==> config.mk <==
export PLATFORM = ihp-sg13g2
export DESIGN_NAME = smvm_row_sequencer_flat
export DESIGN_NICKNAME = d
export VERILOG_FILES = /design/src/rtl/smvm_row_sequencer_if.sv /design/src/rtl/smvm_row_sequencer.sv /design/src/flat_wrapper.sv
export SDC_FILE = /design/constraint.sdc
export NUM_CORES = 1
export LEC_CHECK = 0
export BUFFER_PORTS_ARGS = -buffer_cell sg13g2_buf_4
export CORE_MARGIN = 22
export CORE_UTILIZATION = 60
export DETAILED_ROUTE_END_ITERATION = 7
export GPL_ROUTABILITY_DRIVEN = 0
export GPL_TIMING_DRIVEN = 0
export PLACE_DENSITY = 0.82
export SETUP_SLACK_MARGIN = 0.1
export SYNTH_ARGS = -nofsm -noshare
export SYNTH_HDL_FRONTEND = slang
export SYNTH_SLANG_ARGS = --single-unit
==> constraint.sdc <==
create_clock -name clk -period 3.15 [get_ports clk]
set_input_delay 0.1575 -clock clk [delete_from_list [all_inputs] [get_ports clk]]
set_output_delay 0.1575 -clock clk [all_outputs]
set_load 0.03 [all_outputs]
==> src/rtl/smvm_row_sequencer_if.sv <==
// Bus bundle for the sparse-row sequencer: the input pair stream, the
// accumulator drive/return lines and the result handshake.
// 'master' is the sequencer's view; 'slave' is the surrounding system's view
// (stream source, accumulator and result consumer).
interface smvm_row_sequencer_if;
   // Input word-pair stream
   logic        in_valid;
   logic        in_ready;
   logic [31:0] in_a;
   logic [31:0] in_b;

   // Accumulator drive and return
   logic [31:0] acc_data_a;
   logic [31:0] acc_data_b;
   logic        acc_compute_start;
   logic [31:0] acc_accum;
   logic [31:0] acc_row_num;
   logic        acc_done;

   // Result handshake
   logic        res_valid;
   logic        res_ready;
   logic [31:0] res_row;
   logic [31:0] res_value;

   modport master (
      input  in_valid, in_a, in_b,
      input  acc_accum, acc_row_num, acc_done,
      input  res_ready,
      output in_ready,
      output acc_data_a, acc_data_b, acc_compute_start,
      output res_valid, res_row, res_value
   );

   modport slave (
      output in_valid, in_a, in_b,
      output acc_accum, acc_row_num, acc_done,
      output res_ready,
      input  in_ready,
      input  acc_data_a, acc_data_b, acc_compute_start,
      input  res_valid, res_row, res_value
   );
endinterface

==> src/rtl/smvm_row_sequencer.sv <==
// Sparse-row sequencer: buffers one row (header + column pairs) from the input
// stream, replays it to the row accumulator as a single stall-free burst,
// then holds the accumulator's result on a valid/ready port.
// Rows never overlap: input is closed from ISSUE until the result is retired.
module smvm_row_sequencer #(
   parameter int unsigned MAX_COLS = 16,
   parameter int unsigned CW       = 5
) (
   input  logic                        clk,
   input  logic                        rst_l,
   smvm_row_sequencer_if.master        bus,
   output logic                        busy,
   output logic                        err_overflow,
   output logic [31:0]                 rows_done
);

   localparam int unsigned IW = (MAX_COLS > 1) ? $clog2(MAX_COLS) : 1;

   typedef enum logic [2:0] {
      StIdle,
      StLoad,
      StDrop,
      StIssue,
      StBurst,
      StWait,
      StResult
   } state_e;

   state_e        state_q;
   logic [31:0]   row_q;
   logic [CW-1:0] ncols_q;
   logic [CW-1:0] k_q;
   logic [31:0]   drop_q;
   logic          in_ready_q;
   logic [31:0]   acc_a_q;
   logic [31:0]   acc_b_q;
   logic          acc_start_q;
   logic          res_valid_q;
   logic [31:0]   res_row_q;
   logic [31:0]   res_value_q;
   logic          err_q;
   logic [31:0]   rows_q;

   // Column buffer: {column index, value} per slot; contents are don't-care
   // after reset, so it carries no reset.
   logic [63:0]   col_buf [MAX_COLS];
   logic [63:0]   rd_word;
   logic          in_fire;
   logic          buf_we;

   assign in_fire = bus.in_valid & in_ready_q;
   assign buf_we  = in_fire & (state_q == StLoad);
   assign rd_word = col_buf[k_q[IW-1:0]];

   // Capture column pairs into slot k during LOAD
   always_ff @(posedge clk) begin
      if (buf_we) begin
         col_buf[k_q[IW-1:0]] <= {bus.in_a, bus.in_b};
      end
   end

   // Row FSM with registered handshake, accumulator and result outputs
   always_ff @(posedge clk or negedge rst_l) begin
      if (!rst_l) begin
         state_q     <= StIdle;
         row_q       <= '0;
         ncols_q     <= '0;
         k_q         <= '0;
         drop_q      <= '0;
         in_ready_q  <= 1'b0;
         acc_a_q     <= '0;
         acc_b_q     <= '0;
         acc_start_q <= 1'b0;
         res_valid_q <= 1'b0;
         res_row_q   <= '0;
         res_value_q <= '0;
         err_q       <= 1'b0;
         rows_q      <= '0;
      end else begin
         // Accumulator lines idle at zero unless a state below drives them
         acc_start_q <= 1'b0;
         acc_a_q     <= '0;
         acc_b_q     <= '0;

         unique case (state_q)
            StIdle: begin
               in_ready_q <= 1'b1;
               if (in_fire) begin
                  row_q <= bus.in_a;
                  k_q   <= '0;
                  if (bus.in_b > 32'(MAX_COLS)) begin
                     // Row too long to buffer: swallow its columns, no result
                     err_q   <= 1'b1;
                     drop_q  <= bus.in_b;
                     state_q <= StDrop;
                  end else if (bus.in_b == 32'd0) begin
                     ncols_q     <= '0;
                     in_ready_q  <= 1'b0;
                     acc_start_q <= 1'b1;
                     acc_a_q     <= bus.in_a;
                     acc_b_q     <= '0;
                     state_q     <= StIssue;
                  end else begin
                     ncols_q <= bus.in_b[CW-1:0];
                     state_q <= StLoad;
                  end
               end
            end

            StLoad: begin
               if (in_fire) begin
                  k_q <= k_q + CW'(1);
                  if (k_q + CW'(1) == ncols_q) begin
                     // Last column buffered: header goes out next cycle
                     k_q         <= '0;
                     in_ready_q  <= 1'b0;
                     acc_start_q <= 1'b1;
                     acc_a_q     <= row_q;
                     acc_b_q     <= 32'(ncols_q);
                     state_q     <= StIssue;
                  end
               end
            end

            StDrop: begin
               if (in_fire) begin
                  drop_q <= drop_q - 32'd1;
                  if (drop_q == 32'd1) begin
                     state_q <= StIdle;
                  end
               end
            end

            StIssue: begin
               if (ncols_q == '0) begin
                  state_q <= StWait;
               end else begin
                  acc_a_q <= rd_word[63:32];
                  acc_b_q <= rd_word[31:0];
                  k_q     <= k_q + CW'(1);
                  state_q <= StBurst;
               end
            end

            StBurst: begin
               // The accumulator cannot stall, so one slot goes out every cycle
               if (k_q == ncols_q) begin
                  state_q <= StWait;
               end else begin
                  acc_a_q <= rd_word[63:32];
                  acc_b_q <= rd_word[31:0];
                  k_q     <= k_q + CW'(1);
               end
            end

            StWait: begin
               if (bus.acc_done) begin
                  res_value_q <= bus.acc_accum;
                  res_row_q   <= bus.acc_row_num;
                  res_valid_q <= 1'b1;
                  state_q     <= StResult;
               end
            end

            StResult: begin
               if (bus.res_ready) begin
                  res_valid_q <= 1'b0;
                  rows_q      <= rows_q + 32'd1;
                  in_ready_q  <= 1'b1;
                  state_q     <= StIdle;
               end
            end

            default: begin
               state_q <= StIdle;
            end
         endcase
      end
   end

   assign bus.in_ready          = in_ready_q;
   assign bus.acc_data_a        = acc_a_q;
   assign bus.acc_data_b        = acc_b_q;
   assign bus.acc_compute_start = acc_start_q;
   assign bus.res_valid         = res_valid_q;
   assign bus.res_row           = res_row_q;
   assign bus.res_value         = res_value_q;

   assign busy         = (state_q != StIdle);
   assign err_overflow = err_q;
   assign rows_done    = rows_q;

endmodule

==> src/flat_wrapper.sv <==
// flat-port wrapper written by rule: the top's interface ports become plain ports
module smvm_row_sequencer_flat 
#(
   parameter int unsigned MAX_COLS = 16,
   parameter int unsigned CW       = 5
)
  (clk, rst_l, busy, err_overflow, rows_done, bus_in_valid, bus_in_a, bus_in_b, bus_acc_accum, bus_acc_row_num, bus_acc_done, bus_res_ready, bus_in_ready, bus_acc_data_a, bus_acc_data_b, bus_acc_compute_start, bus_res_valid, bus_res_row, bus_res_value);
  smvm_row_sequencer_if bus_i ();
  input  logic clk;
  input  logic rst_l;
  output logic busy;
  output logic err_overflow;
  output logic [31:0] rows_done;
  input wire logic [$bits(bus_i.in_valid)-1:0] bus_in_valid;
  input wire logic [$bits(bus_i.in_a)-1:0] bus_in_a;
  input wire logic [$bits(bus_i.in_b)-1:0] bus_in_b;
  input wire logic [$bits(bus_i.acc_accum)-1:0] bus_acc_accum;
  input wire logic [$bits(bus_i.acc_row_num)-1:0] bus_acc_row_num;
  input wire logic [$bits(bus_i.acc_done)-1:0] bus_acc_done;
  input wire logic [$bits(bus_i.res_ready)-1:0] bus_res_ready;
  output wire logic [$bits(bus_i.in_ready)-1:0] bus_in_ready;
  output wire logic [$bits(bus_i.acc_data_a)-1:0] bus_acc_data_a;
  output wire logic [$bits(bus_i.acc_data_b)-1:0] bus_acc_data_b;
  output wire logic [$bits(bus_i.acc_compute_start)-1:0] bus_acc_compute_start;
  output wire logic [$bits(bus_i.res_valid)-1:0] bus_res_valid;
  output wire logic [$bits(bus_i.res_row)-1:0] bus_res_row;
  output wire logic [$bits(bus_i.res_value)-1:0] bus_res_value;
  assign bus_i.in_valid = bus_in_valid;
  assign bus_i.in_a = bus_in_a;
  assign bus_i.in_b = bus_in_b;
  assign bus_i.acc_accum = bus_acc_accum;
  assign bus_i.acc_row_num = bus_acc_row_num;
  assign bus_i.acc_done = bus_acc_done;
  assign bus_i.res_ready = bus_res_ready;
  assign bus_in_ready = bus_i.in_ready;
  assign bus_acc_data_a = bus_i.acc_data_a;
  assign bus_acc_data_b = bus_i.acc_data_b;
  assign bus_acc_compute_start = bus_i.acc_compute_start;
  assign bus_res_valid = bus_i.res_valid;
  assign bus_res_row = bus_i.res_row;
  assign bus_res_value = bus_i.res_value;
  smvm_row_sequencer #(.MAX_COLS(MAX_COLS), .CW(CW)) u_core (.clk(clk), .rst_l(rst_l), .bus(bus_i), .busy(busy), .err_overflow(err_overflow), .rows_done(rows_done));
endmodule
==> flow_metrics.py, run 1 <==
metrics = {
    "hold_path": {
        "holdCritPathClass": "in2reg",
        "min_from": "bus_in_b[8]",
    },
    "power": {
        "powerDensity_nw_per_um2": 412,
        "power_leakage_nw": 3840,
        "peakVddDrop_uv": 5500,
    },
    "sta": {
        "setup_total_negative_slack_ns": 0,
        "final_max_slew_viol_count": 0,
        "hold_viol_final": 0,
        "setup_slack_ns": 0.253,
        "finClkSkew_ns": 0.0111,
        "worstMarginPinSlew_ns": 0.587,
        "max_freq_mhz": 345,
        "layout_worst_path_cycle_share": 0.920,
        "fanout_violations": 1,
        "report.final.setup_viol": 0,
        "fin_crit_ns": 2.90,
        "worst_rel_slew_slack": 0.766,
        "rsz_0062_raised_after_global_routing": "false",
    },
    "setup_path": {
        "worst_path_largest_cell_delay_ns": 0.41,
        "dominant_delay_contributor_by_cell_family_on_the_critical_path": "buffers and inverters",
        "crit_path_end_kind": "flop",
        "critPathBufInv": 8,
        "ws_path_type": "reg2reg",
        "cell_by_cell_listing_of_the_critical_path": "buf_2 -> buf_4 -> buf_1 -> buf_4 -> buf_4 -> buf_1 -> buf_4 -> buf_1 -> mux4_1 -> mux4_1 -> nor2b_1",
        "worst_r2r_startpoint": "u_core.k_q[0]",
        "cpMaxStageDelayCell": "sg13g2_buf_1",
        "worst_endpoint_data_arrival_time_ns": 3.19,
        "setup.worst_path.start_class": "flop",
        "worst_setup_path_startpoint": "u_core.k_q[0]",
        "timing.critical_path.mode_cell": "sg13g2_buf_4",
        "cp.required_ns": 3.44,
        "critical_path_peak_fanout": 8,
    },
    "yosys": {
        "syn-mean-instance-area_um2": 28.0,
        "share_of_synthesized_area_occupied_by_flip_flops_and_latches": 0.592,
        "synth_warnings": 1,
        "mappedNetlistArea_um2": 105000,
        "ys_seq_elements": 1265,
        "post_synth_num_cell_types": 38,
        "postSynthCellCount": 3742,
    },
    "floorplan": {
        "die_area_um2": 213000,
        "fp-row-count": 110,
        "die_width_um": 462,
        "taps": 0,
        "die_h_um": 462,
        "io-pin-count": 298,
        "initial_core_util": 0.603,
        "core_region_area_um2": 174000,
    },
    "routing": {
        "first_pass_iters": 5,
        "vias": 36700,
        "detail_route.vias_per_cell": 6.39,
        "drt-total-wl_um": 231000,
        "final_antenna_net_count": 0,
        "remaining_drc_errors": 0,
        "drt_iter0_drc": 2062,
        "route.detailed.wl_per_inst_um": 40.3,
    },
    "layout": {
        "num_antenna_cells": 0,
        "post_route_cells_drive_above_1_share": 0.126,
        "flow.area_growth_from_synthesis_pct": 24.2,
        "nFillCells": 6222,
        "final_util": 0.749,
        "finish.net_count": 5866,
    },
    "global_route": {
        "first_global_vias": 38900,
        "grt.overflow.total": 0,
        "global_route_wire_length_before_repair_um": 334000,
        "grt_use_total": 0.137,
        "grt_antenna_before_repair": 0,
        "maximum_number_of_pins_on_one_net_before_global_route_repair": 17,
    },
    "clocking": {
        "clock_latency_reported_for_the_late_side_of_the_worst_skew_pair_ns": 0.42,
        "tritoncts_num_sinks": 1265,
        "cts_post_setup_buffers_inserted": 0,
        "cts_max_level": 5,
        "worst_setup_hold_path_clk_slew_ns": 0.02,
        "cts_tree": "done",
        "clock-root-buffer": "sg13g2_buf_16",
        "clockBufferDepth": 4,
        "cts-buffers-inserted": 208,
    },
    "status": {
        "outcome": "finished, violations left",
        "violated_checks": "max-fanout violations",
    },
    "placement": {
        "pre_cts_ws_ns": 0.0353,
        "detailedPlacementHpwl_um": 173000,
        "buffer_ports.inserted": 232,
    },
    "run": {
        "maxCapViolCount": 0,
    },
}
## cell families after synthesis
group	count (synthesis)	synth area share
other	1	0.0000693
AOI/OAI and AO/OA	206	0.0199
muxes	1445	0.311
and+or+nand+nor	297	0.0264
xor gates and xnor gates	40	0.00555
DFF	1265	0.592
buffers and inverters	488	0.0448
## power breakdown
part           internal (mW)  switching [mW]
clock                   9.70            4.89
sequential              26.1            1.11
combinational           6.94            4.76
## cells in the mapped netlist (all sizes together)
master,number,share of area
or2,5,0.00043
and3,2,0.00024
nor2,37,0.0026
nand4,14,0.0015
nand2b,14,0.0013
a21oi,44,0.0039
nor2b,39,0.0034
mux2,1125,0.19
or4,4,0.00055
inv,53,0.0028
and2,9,0.00078
or3,5,0.00061
a221oi,2,0.00028
nor3,22,0.0023
a22oi,16,0.0017
nor4,20,0.0029
nand3b,5,0.00061
nand3,30,0.0026
xnor2,27,0.0037
dfrbpq,1265,0.59
a21o,47,0.0057
o21ai,97,0.0084
buf,435,0.042
tiehi,1,0.000069
xor2,13,0.0018
and4,4,0.00055
nand2,87,0.0061
mux4,320,0.12
## worst register-to-register path, stage delays in order, from the launching register on
cell             delay, ns
sg13g2_dfrbpq_1       0.17
sg13g2_buf_2          0.10
sg13g2_buf_4          0.12
sg13g2_buf_1          0.26
sg13g2_buf_4          0.24
sg13g2_buf_4          0.13
sg13g2_buf_1          0.41
sg13g2_buf_4          0.28
sg13g2_buf_1          0.40
sg13g2_mux4_1         0.35
sg13g2_mux4_1         0.23
sg13g2_nor2b_1        0.09
## worst paths after layout
| kind | to | slack, ns | depth (start not counted) |
|---|---|---|---|
| setup / recovery | u_core.bus.acc_data_b[7] | 0.25 | 11 |
| setup reg to reg | u_core.bus.acc_data_b[7] | 0.25 | 11 |
| hold reg to reg | u_core.rows_done[31] | 0.29 | 1 |
| hold / removal | u_core.drop_q[8] | 0.09 | 3 |
| min in group asynchronous | u_core.bus.acc_data_b[16] | 0.62 | 3 |
| max in group asynchronous | u_core.bus.res_row[2] | 1.42 | 7 |
## layer usage
metal	vias up	global-route usage	routed length, um
Metal3	974	0.229	107000
Metal2	17700	0.322	116000
Metal5	-	0.000693	427
Metal4	20	0.00591	7670
Metal1	18000	-	-
## layout make-up
class                      count  area [um^2]  share of cell area
clock inverter                 1         5.44           0.0000419
tie                         1024         7430              0.0572
inverter                      53          288             0.00222
timing repair buffer         758         8360              0.0643
sequential                  1265        62000               0.477
buffer                       435         4400              0.0339
clock buffer                 210         9530              0.0733
multi-input combinational   1988        38000               0.293
## metrics by stage
stage               cells  area [um^2]  hold slack (ns)  total power [mW]
global route         5734       130000          0.00803              54.7
detailed placement   5395       118000            0.282              38.7
CTS                  5734       130000          0.00153              53.3
global placement     4997       115000            0.274              38.0
floorplan            4765       112000            0.255              35.4
finish               5734       130000           0.0863              53.5
## sequential cells by signal, indices dropped and copies added, names as in the netlist, 3 cells and up
name,flops
u_core.bus.acc_data_b,32
u_core.row_q,32
u_core.rows_done,32
u_core.bus.res_row,32
u_core.bus.acc_data_a,32
u_core.ncols_q,5
u_core.state_q,3
u_core.col_buf,1024
u_core.k_q,5
u_core.drop_q,32
u_core.bus.res_value,32
## repair_timing
| item | 4_1_cts | 5_1_grt |
|---|---|---|
| endpoints found under the setup margin | 5 | 12 |
| hold buffers | 128 | 0 |
| gates cloned | 0 | 0 |
| hold endpoints to repair | 145 | 0 |
| gates resized for setup | 2 | 4 |
## placed cells by master, fill, tap and decap left out, types with 14 or more instances in the layout
cell type                n
sg13g2_nand3_1          30
sg13g2_nor2b_1          39
sg13g2_a21o_1           47
sg13g2_dlygate4sd3_1   128
sg13g2_buf_2           149
sg13g2_buf_4           329
sg13g2_xnor2_1          27
sg13g2_inv_1            54
sg13g2_nand2_1          84
sg13g2_nor3_1           17
sg13g2_o21ai_1          97
sg13g2_buf_16          211
sg13g2_buf_8            15
sg13g2_mux2_1         1125
sg13g2_tiehi          1024
sg13g2_buf_1           571
sg13g2_a22oi_1          16
sg13g2_nor2_1           35
sg13g2_mux4_1          320
sg13g2_nand4_1          14
sg13g2_a21oi_1          43
sg13g2_dfrbpq_1       1265
No activity file was read; power rests on OpenSTA's default activity.
==> inputs of run 2 (changes only) <==
BUFFER_PORTS_ARGS = -buffer_cell sg13g2_buf_2   (was -buffer_cell sg13g2_buf_4)
CORE_ASPECT_RATIO = 0.7   (was default)
CTS_CLUSTER_DIAMETER = 200   (was default)
==> flow_metrics.py, run 2 (synthesis gave the netlist of run 1 again) <==
metrics = {
    "status": {
        "outcome": "finished, violations left",
        "violated_checks": "max-fanout violations",
    },
    "setup_path": {
        "worst_path_largest_cell_delay_ns": 0.47,
        "cp.required_ns": 3.36,
        "rrSetupSlack_ns": 0.18,
        "worstRegToRegCells": 11,
        "reg_to_reg_critical_path_endpoint": "u_core.bus.acc_data_b[31]",
        "crit_path_end_kind": "flop",
        "worst_setup_path_startpoint": "u_core.k_q[1]",
        "cell_by_cell_listing_of_the_critical_path": "buf_4 -> buf_4 -> buf_2 -> buf_1 -> buf_2 -> buf_1 -> buf_2 -> buf_1 -> mux4_1 -> mux4_1 -> nor2b_1",
        "setup.worst_path.start_class": "flop",
        "critical_path_peak_fanout": 8,
        "worst_r2r_startpoint": "u_core.k_q[1]",
        "cpMaxStageDelayCell": "sg13g2_buf_1",
        "ws_path_type": "reg2reg",
        "worst_endpoint_data_arrival_time_ns": 3.18,
        "crit_end": "u_core.bus.acc_data_b[31]",
    },
    "power": {
        "peakVddDrop_uv": 9920,
        "powerDensity_nw_per_um2": 416,
        "power_leakage_nw": 3880,
        "fin_total_pwr_mw": 53.5,
    },
    "floorplan": {
        "core_region_area_um2": 174000,
        "die_h_um": 394,
        "io-pin-count": 298,
        "die_width_um": 543,
        "fp-row-count": 92,
        "taps": 0,
        "die_area_um2": 214000,
        "initial_core_util": 0.603,
    },
    "sta": {
        "fanout_violations": 1,
        "finClkSkew_ns": 0.0188,
        "rsz_0062_raised_after_global_routing": "false",
        "max_freq_mhz": 337,
        "hold_viol_final": 0,
        "final_layout_worst_hold_slack_ns": 0.0833,
        "layout_worst_path_cycle_share": 0.943,
        "worst_rel_slew_slack": 0.725,
        "final_max_slew_viol_count": 0,
        "report.final.setup_viol": 0,
        "worstMarginPinSlew_ns": 0.690,
        "fin_crit_ns": 2.97,
    },
    "clocking": {
        "clock_latency_reported_for_the_late_side_of_the_worst_skew_pair_ns": 0.43,
        "cts-buffers-inserted": 208,
        "cts_tree": "done",
        "worst_setup_hold_path_clk_slew_ns": 0.03,
        "cts_max_level": 5,
        "clock-root-buffer": "sg13g2_buf_16",
        "clockBufferDepth": 4,
        "tritoncts_num_sinks": 1265,
    },
    "layout": {
        "nFillCells": 6279,
        "layout.cells.most_common": "sg13g2_dfrbpq_1",
        "post_route_cells_drive_above_1_share": 0.126,
        "number_of_flip_flops_in_the_largest_register": 1024,
        "final_util": 0.742,
        "finish.net_count": 5869,
        "flow.area_growth_from_synthesis_pct": 23.0,
        "num_antenna_cells": 0,
        "final_cell_mix": "sg13g2_dfrbpq_1, sg13g2_mux2_1, sg13g2_tiehi",
    },
    "routing": {
        "drt_iter0_drc": 2198,
        "final_antenna_net_count": 0,
        "first_pass_iters": 5,
        "detail_route.vias_per_cell": 6.37,
        "route.detailed.wl_per_inst_um": 42.0,
        "vias": 36500,
        "drt-total-wl_um": 241000,
        "remaining_drc_errors": 0,
    },
    "global_route": {
        "grt.overflow.total": 0,
        "global_route_wire_length_before_repair_um": 343000,
        "maximum_number_of_pins_on_one_net_before_global_route_repair": 17,
        "grt_use_total": 0.143,
        "first_global_vias": 39200,
        "grt_antenna_before_repair": 0,
    },
    "placement": {
        "buffer_ports.inserted": 232,
        "detailedPlacementHpwl_um": 181000,
    },
    "run": {
        "maxCapViolCount": 0,
    },
    "hold_path": {
        "holdCritPathClass": "in2reg",
    },
}
## run 2: cell count changes in the layout (fill, tap and decap cells not counted)
cell                  change
sg13g2_buf_1              +1
sg13g2_buf_2            +233
sg13g2_buf_4            -232
sg13g2_dlygate4sd3_1      +1
## run 2: worst min path at each step
stage,start,endpoint,slack [ns],depth (start not counted)
finish,bus_in_b[23],u_core.drop_q[23],0.08,4
global route,bus_in_valid,u_core.state_q[0],0.0009,4
detailed placement,u_core.rows_done[31],u_core.rows_done[31],0.28,1
CTS,bus_in_valid,u_core.state_q[0],0.001,4
floorplan,rst_l,u_core.bus.acc_compute_start,0.25,0
global placement,u_core.rows_done[31],u_core.rows_done[31],0.27,1
## run 2: through the flow
stage	setup WS, ns	instance area (um^2)	std cells	setup TNS, ns
final	0.179	129000	5737	0
after global placement	-0.709	114000	4997	-128.08
after detailed placement	-0.157	117000	5397	-0.408
after floorplan	1.69	112000	4765	0
after global routing	0.127	129000	5737	0
after CTS	0.101	129000	5737	0
## run 2: final cells by class
class	instances	area, um^2	area share
Sequential cell	1265	62000	0.481
Multi-Input combinational cell	1988	38000	0.295
Clock buffer	210	9530	0.0740
Tie cell	1024	7430	0.0577
Timing Repair Buffer	761	7130	0.0553
Buffer	435	4400	0.0342
Inverter	53	288	0.00224
Clock inverter	1	5.44	0.0000423
## run 2: repair_timing
action | CTS | global route
setup endpoints to repair | 15 | 20
hold buffers | 129 | 0
hold endpoints to repair | 181 | 0
gates resized for setup | 3 | 4
setup buffers | 0 | 0
## run 2: power by group
part	internal (mW)	total (mW)	switching, mW
clock	9.70	14.7	4.97
combinational	6.72	11.6	4.88
sequential	26.1	27.3	1.14
## run 2: routing by layer
metal / vias up / track usage / wire length, um
Metal5: - / 0.00188 / 1010
Metal4: 33 / 0.00591 / 7090
Metal3: 986 / 0.256 / 120000
Metal2: 17600 / 0.312 / 113000
Metal1: 17900 / - / -
## run 2: worst max-delay path, delay by kind of cell (launching register included)
kind	cells	cell delay, ns
buffers and inverters	8	1.96
muxes	2	0.35
and+or+nand+nor	1	0.28
DFF	1	0.17
==> inputs of run 3 (changes only) <==
ABC_AREA = 1   (was default)
CORE_MARGIN = default   (was 22)
==> flow_metrics.py, run 3 <==
metrics = {
    "power": {
        "peakVddDrop_uv": 24900,
        "cell_internal_pwr_mw": 42.4,
        "clockPowerShare": 0.254,
        "powerDensity_nw_per_um2": 471,
        "seq_power_share": 0.535,
        "power_leakage_nw": 3340,
        "p_sw_mw": 16.0,
        "gate_power_share": 0.211,
        "power.switching_fraction": 0.275,
    },
    "floorplan": {
        "core_region_area_um2": 163000,
        "initial_core_util": 0.606,
        "io-pin-count": 298,
        "die_h_um": 375,
        "taps": 0,
        "die_area_um2": 195000,
        "die_width_um": 520,
        "fp-row-count": 89,
    },
    "global_route": {
        "maximum_number_of_pins_on_one_net_before_global_route_repair": 17,
        "grt.overflow.total": 0,
        "global_route_wire_length_before_repair_um": 461000,
        "first_global_vias": 51100,
        "grt_antenna_before_repair": 1,
        "grt_use_total": 0.213,
    },
    "routing": {
        "first_pass_iters": 5,
        "detail_route.vias_per_cell": 7.06,
        "metal4_wl_um": 37300,
        "route.detailed.wl_per_inst_um": 43.7,
        "final_antenna_net_count": 0,
        "drt-total-wl_um": 335000,
        "route.top_layer_used": "Metal5",
        "wirelength_metal2_um": 126000,
        "vias": 54100,
        "drt_iter0_drc": 6389,
        "metal3_length_um": 158000,
        "remaining_drc_errors": 0,
    },
    "sta": {
        "worstMarginPinSlew_ns": 0.584,
        "max_freq_mhz": 318,
        "rsz_0062_raised_after_global_routing": "true",
        "worst_rel_slew_slack": 0.767,
        "final_max_slew_viol_count": 0,
        "fanout_violations": 1,
        "fin_crit_ns": 3.15,
        "finClkSkew_ns": 0.0209,
        "hold_viol_final": 0,
        "report.final.setup_viol": 0,
        "layout_worst_path_cycle_share": 0.999,
    },
    "setup_path": {
        "setup.worst_path.start_class": "flop",
        "cell_by_cell_listing_of_the_critical_path": "buf_1 -> nor2_1 -> buf_1 -> buf_1 -> buf_1 -> buf_1 -> buf_1 -> buf_1 -> a22oi_1 -> a21oi_1 -> nor4_1 -> nor2_1",
        "cp.required_ns": 3.43,
        "cpMaxStageDelayCell": "sg13g2_buf_1",
        "critical_path_peak_fanout": 8,
        "timing.critical_path.mode_cell": "sg13g2_buf_1",
        "crit_path_end_kind": "flop",
        "worst_endpoint_data_arrival_time_ns": 3.43,
        "worst_path_largest_cell_delay_ns": 0.39,
        "ws_path_type": "reg2reg",
        "critPathBufInv": 7,
        "dominant_delay_contributor_by_cell_family_on_the_critical_path": "buffers and inverters",
    },
    "yosys": {
        "synth.top_cells.by_area": "sg13g2_dfrbpq_1, sg13g2_o21ai_1, sg13g2_nand2_1",
        "postSynthCellCount": 5520,
        "dominantRegCellSynth": "sg13g2_dfrbpq_1",
        "yosysTopAreaCell": "sg13g2_dfrbpq_1",
        "post_synth_num_cell_types": 34,
        "syn-mean-instance-area_um2": 17.9,
        "mappedNetlistArea_um2": 98800,
        "yosys.cell_count.top_type": "sg13g2_dfrbpq_1",
        "synth_commonest_cells": "sg13g2_dfrbpq_1, sg13g2_nand2_1, sg13g2_o21ai_1, sg13g2_a22oi_1, sg13g2_buf_1",
        "ys_seq_elements": 1265,
        "synth_warnings": 1,
        "post-synth-top-area-fraction": 0.627,
        "share_of_synthesized_area_occupied_by_flip_flops_and_latches": 0.627,
    },
    "layout": {
        "layoutNonFillerInstCount": 7668,
        "nFillCells": 6327,
        "sequential_cell_area_um2": 62000,
        "flow.area_growth_from_synthesis_pct": 25.5,
        "post_route_cells_drive_above_1_share": 0.0729,
        "number_of_flip_flops_in_the_largest_register": 1024,
        "num_antenna_cells": 0,
        "postLayoutCellArea_um2": 124000,
        "finish.net_count": 7800,
        "multi_input_comb_area_um2": 32100,
        "layout.cells.most_common": "sg13g2_dfrbpq_1",
        "final_cell_mix": "sg13g2_dfrbpq_1, sg13g2_nand2_1, sg13g2_o21ai_1",
    },
    "run": {
        "maxCapViolCount": 0,
    },
    "clocking": {
        "cts_tree": "done",
        "cts_post_setup_buffers_inserted": 0,
        "clock_latency_reported_for_the_late_side_of_the_worst_skew_pair_ns": 0.43,
        "worst_setup_hold_path_clk_slew_ns": 0.03,
        "tritoncts_num_sinks": 1265,
        "clockBufferDepth": 4,
        "cts-buffers-inserted": 208,
        "cts_max_level": 5,
        "clock-root-buffer": "sg13g2_buf_16",
    },
    "hold_path": {
        "holdCritPathClass": "in2reg",
    },
    "placement": {
        "detailedPlacementHpwl_um": 249000,
        "buffer_ports.inserted": 297,
        "dp.cells": 7340,
        "detailed_place.area_um2": 113000,
    },
    "status": {
        "violated_checks": "max-fanout violations",
        "outcome": "finished, violations left",
    },
}
## run 3: cell count changes in the layout (fill, tap and decap cells not counted), sizes merged, moves of 43 or more
cell   change
a21o      -43
a21oi    +281
a22oi    +504
buf      +250
inv       +99
mux2    -1060
mux4     -320
nand2   +1106
nor2      +88
o21ai   +1010
## run 3: metal layers
metal,global-route usage,vias to the layer above
Metal1,-,23400
Metal2,0.429,25500
Metal3,0.371,4679
Metal4,0.0320,560
Metal5,0.0238,-
## run 3: per-stage QoR
stage          worst slack [ns]  total power [mW]  utilization  TNS (ns)  hold slack [ns]
5_1_grt                  0.0262              59.3        0.761         0           0.0259
6_report                0.00253              58.4        0.761         0           0.0986
3_5_place_dp             -0.144              42.4        0.691    -0.618            0.273
3_3_place_gp             -0.886              40.9        0.669   -127.99            0.268
2_1_floorplan              1.19              36.6            -         0            0.255
4_1_cts                   0.126              57.1        0.761         0         0.000521
## run 3: final timing paths
check | from | endpoint | slack [ns] | depth (start not counted)
worst min-delay path | bus_in_b[2] | u_core.ncols_q[2] | 0.1 | 4
min in group asynchronous | rst_l | u_core.row_q[24] | 0.63 | 3
max in group asynchronous | rst_l | u_core.bus.acc_data_b[2] | 1.32 | 7
worst max-delay path | u_core.k_q[0] | u_core.bus.acc_data_b[8] | 0.003 | 12
worst max register to register | u_core.k_q[0] | u_core.bus.acc_data_b[8] | 0.003 | 12
worst min register to register | u_core.rows_done[31] | u_core.rows_done[31] | 0.28 | 1
## run 3: timing repair
item	CTS	global route
endpoints found under the setup margin	22	17
cloned	0	0
hold endpoints to repair	214	0
resized for setup	10	9
hold buffers	117	0
## run 3: layout make-up
| type | instances | area share |
|---|---|---|
| timing repair buffer | 914 | 0.0666 |
| sequential | 1265 | 0.500 |
| clock buffer | 210 | 0.0768 |
| clock inverter | 1 | 0.0000439 |
| buffer | 520 | 0.0312 |
| tie | 1024 | 0.0599 |
| multi-input combinational | 3582 | 0.259 |
| inverter | 152 | 0.00685 |
## run 3: worst register-to-register path, delay by kind of cell (launching register included)
kind                   cells  stage delay, ns
AOI/OAI and AO/OA          2            0.43
buffers and inverters      7            1.85
and+or+nand+nor            3            0.54
DFF                        1            0.19
## run 3: logic make-up after synthesis
family                    after synthesis  share of synthesized area
and+or+nand+nor                      1529                      0.119
xor gates and xnor gates               30                    0.00441
muxes                                  65                     0.0119
other                                   1                  0.0000735
DFF                                  1265                      0.627
buffers and inverters                 672                     0.0478
AOI/OAI and AO/OA                    1958                      0.189
## run 3: power by group through the flow
stage / registers (mW) / clock network, mW / logic (mW)
final: 31.3 / 14.8 / 12.3
after CTS: 31.1 / 14.5 / 11.6
after detailed placement: 31.2 / 0 / 11.3
after global routing: 31.5 / 15.1 / 12.7
after floorplan: 31.1 / 0 / 5.48
after global placement: 31.0 / 0 / 9.93
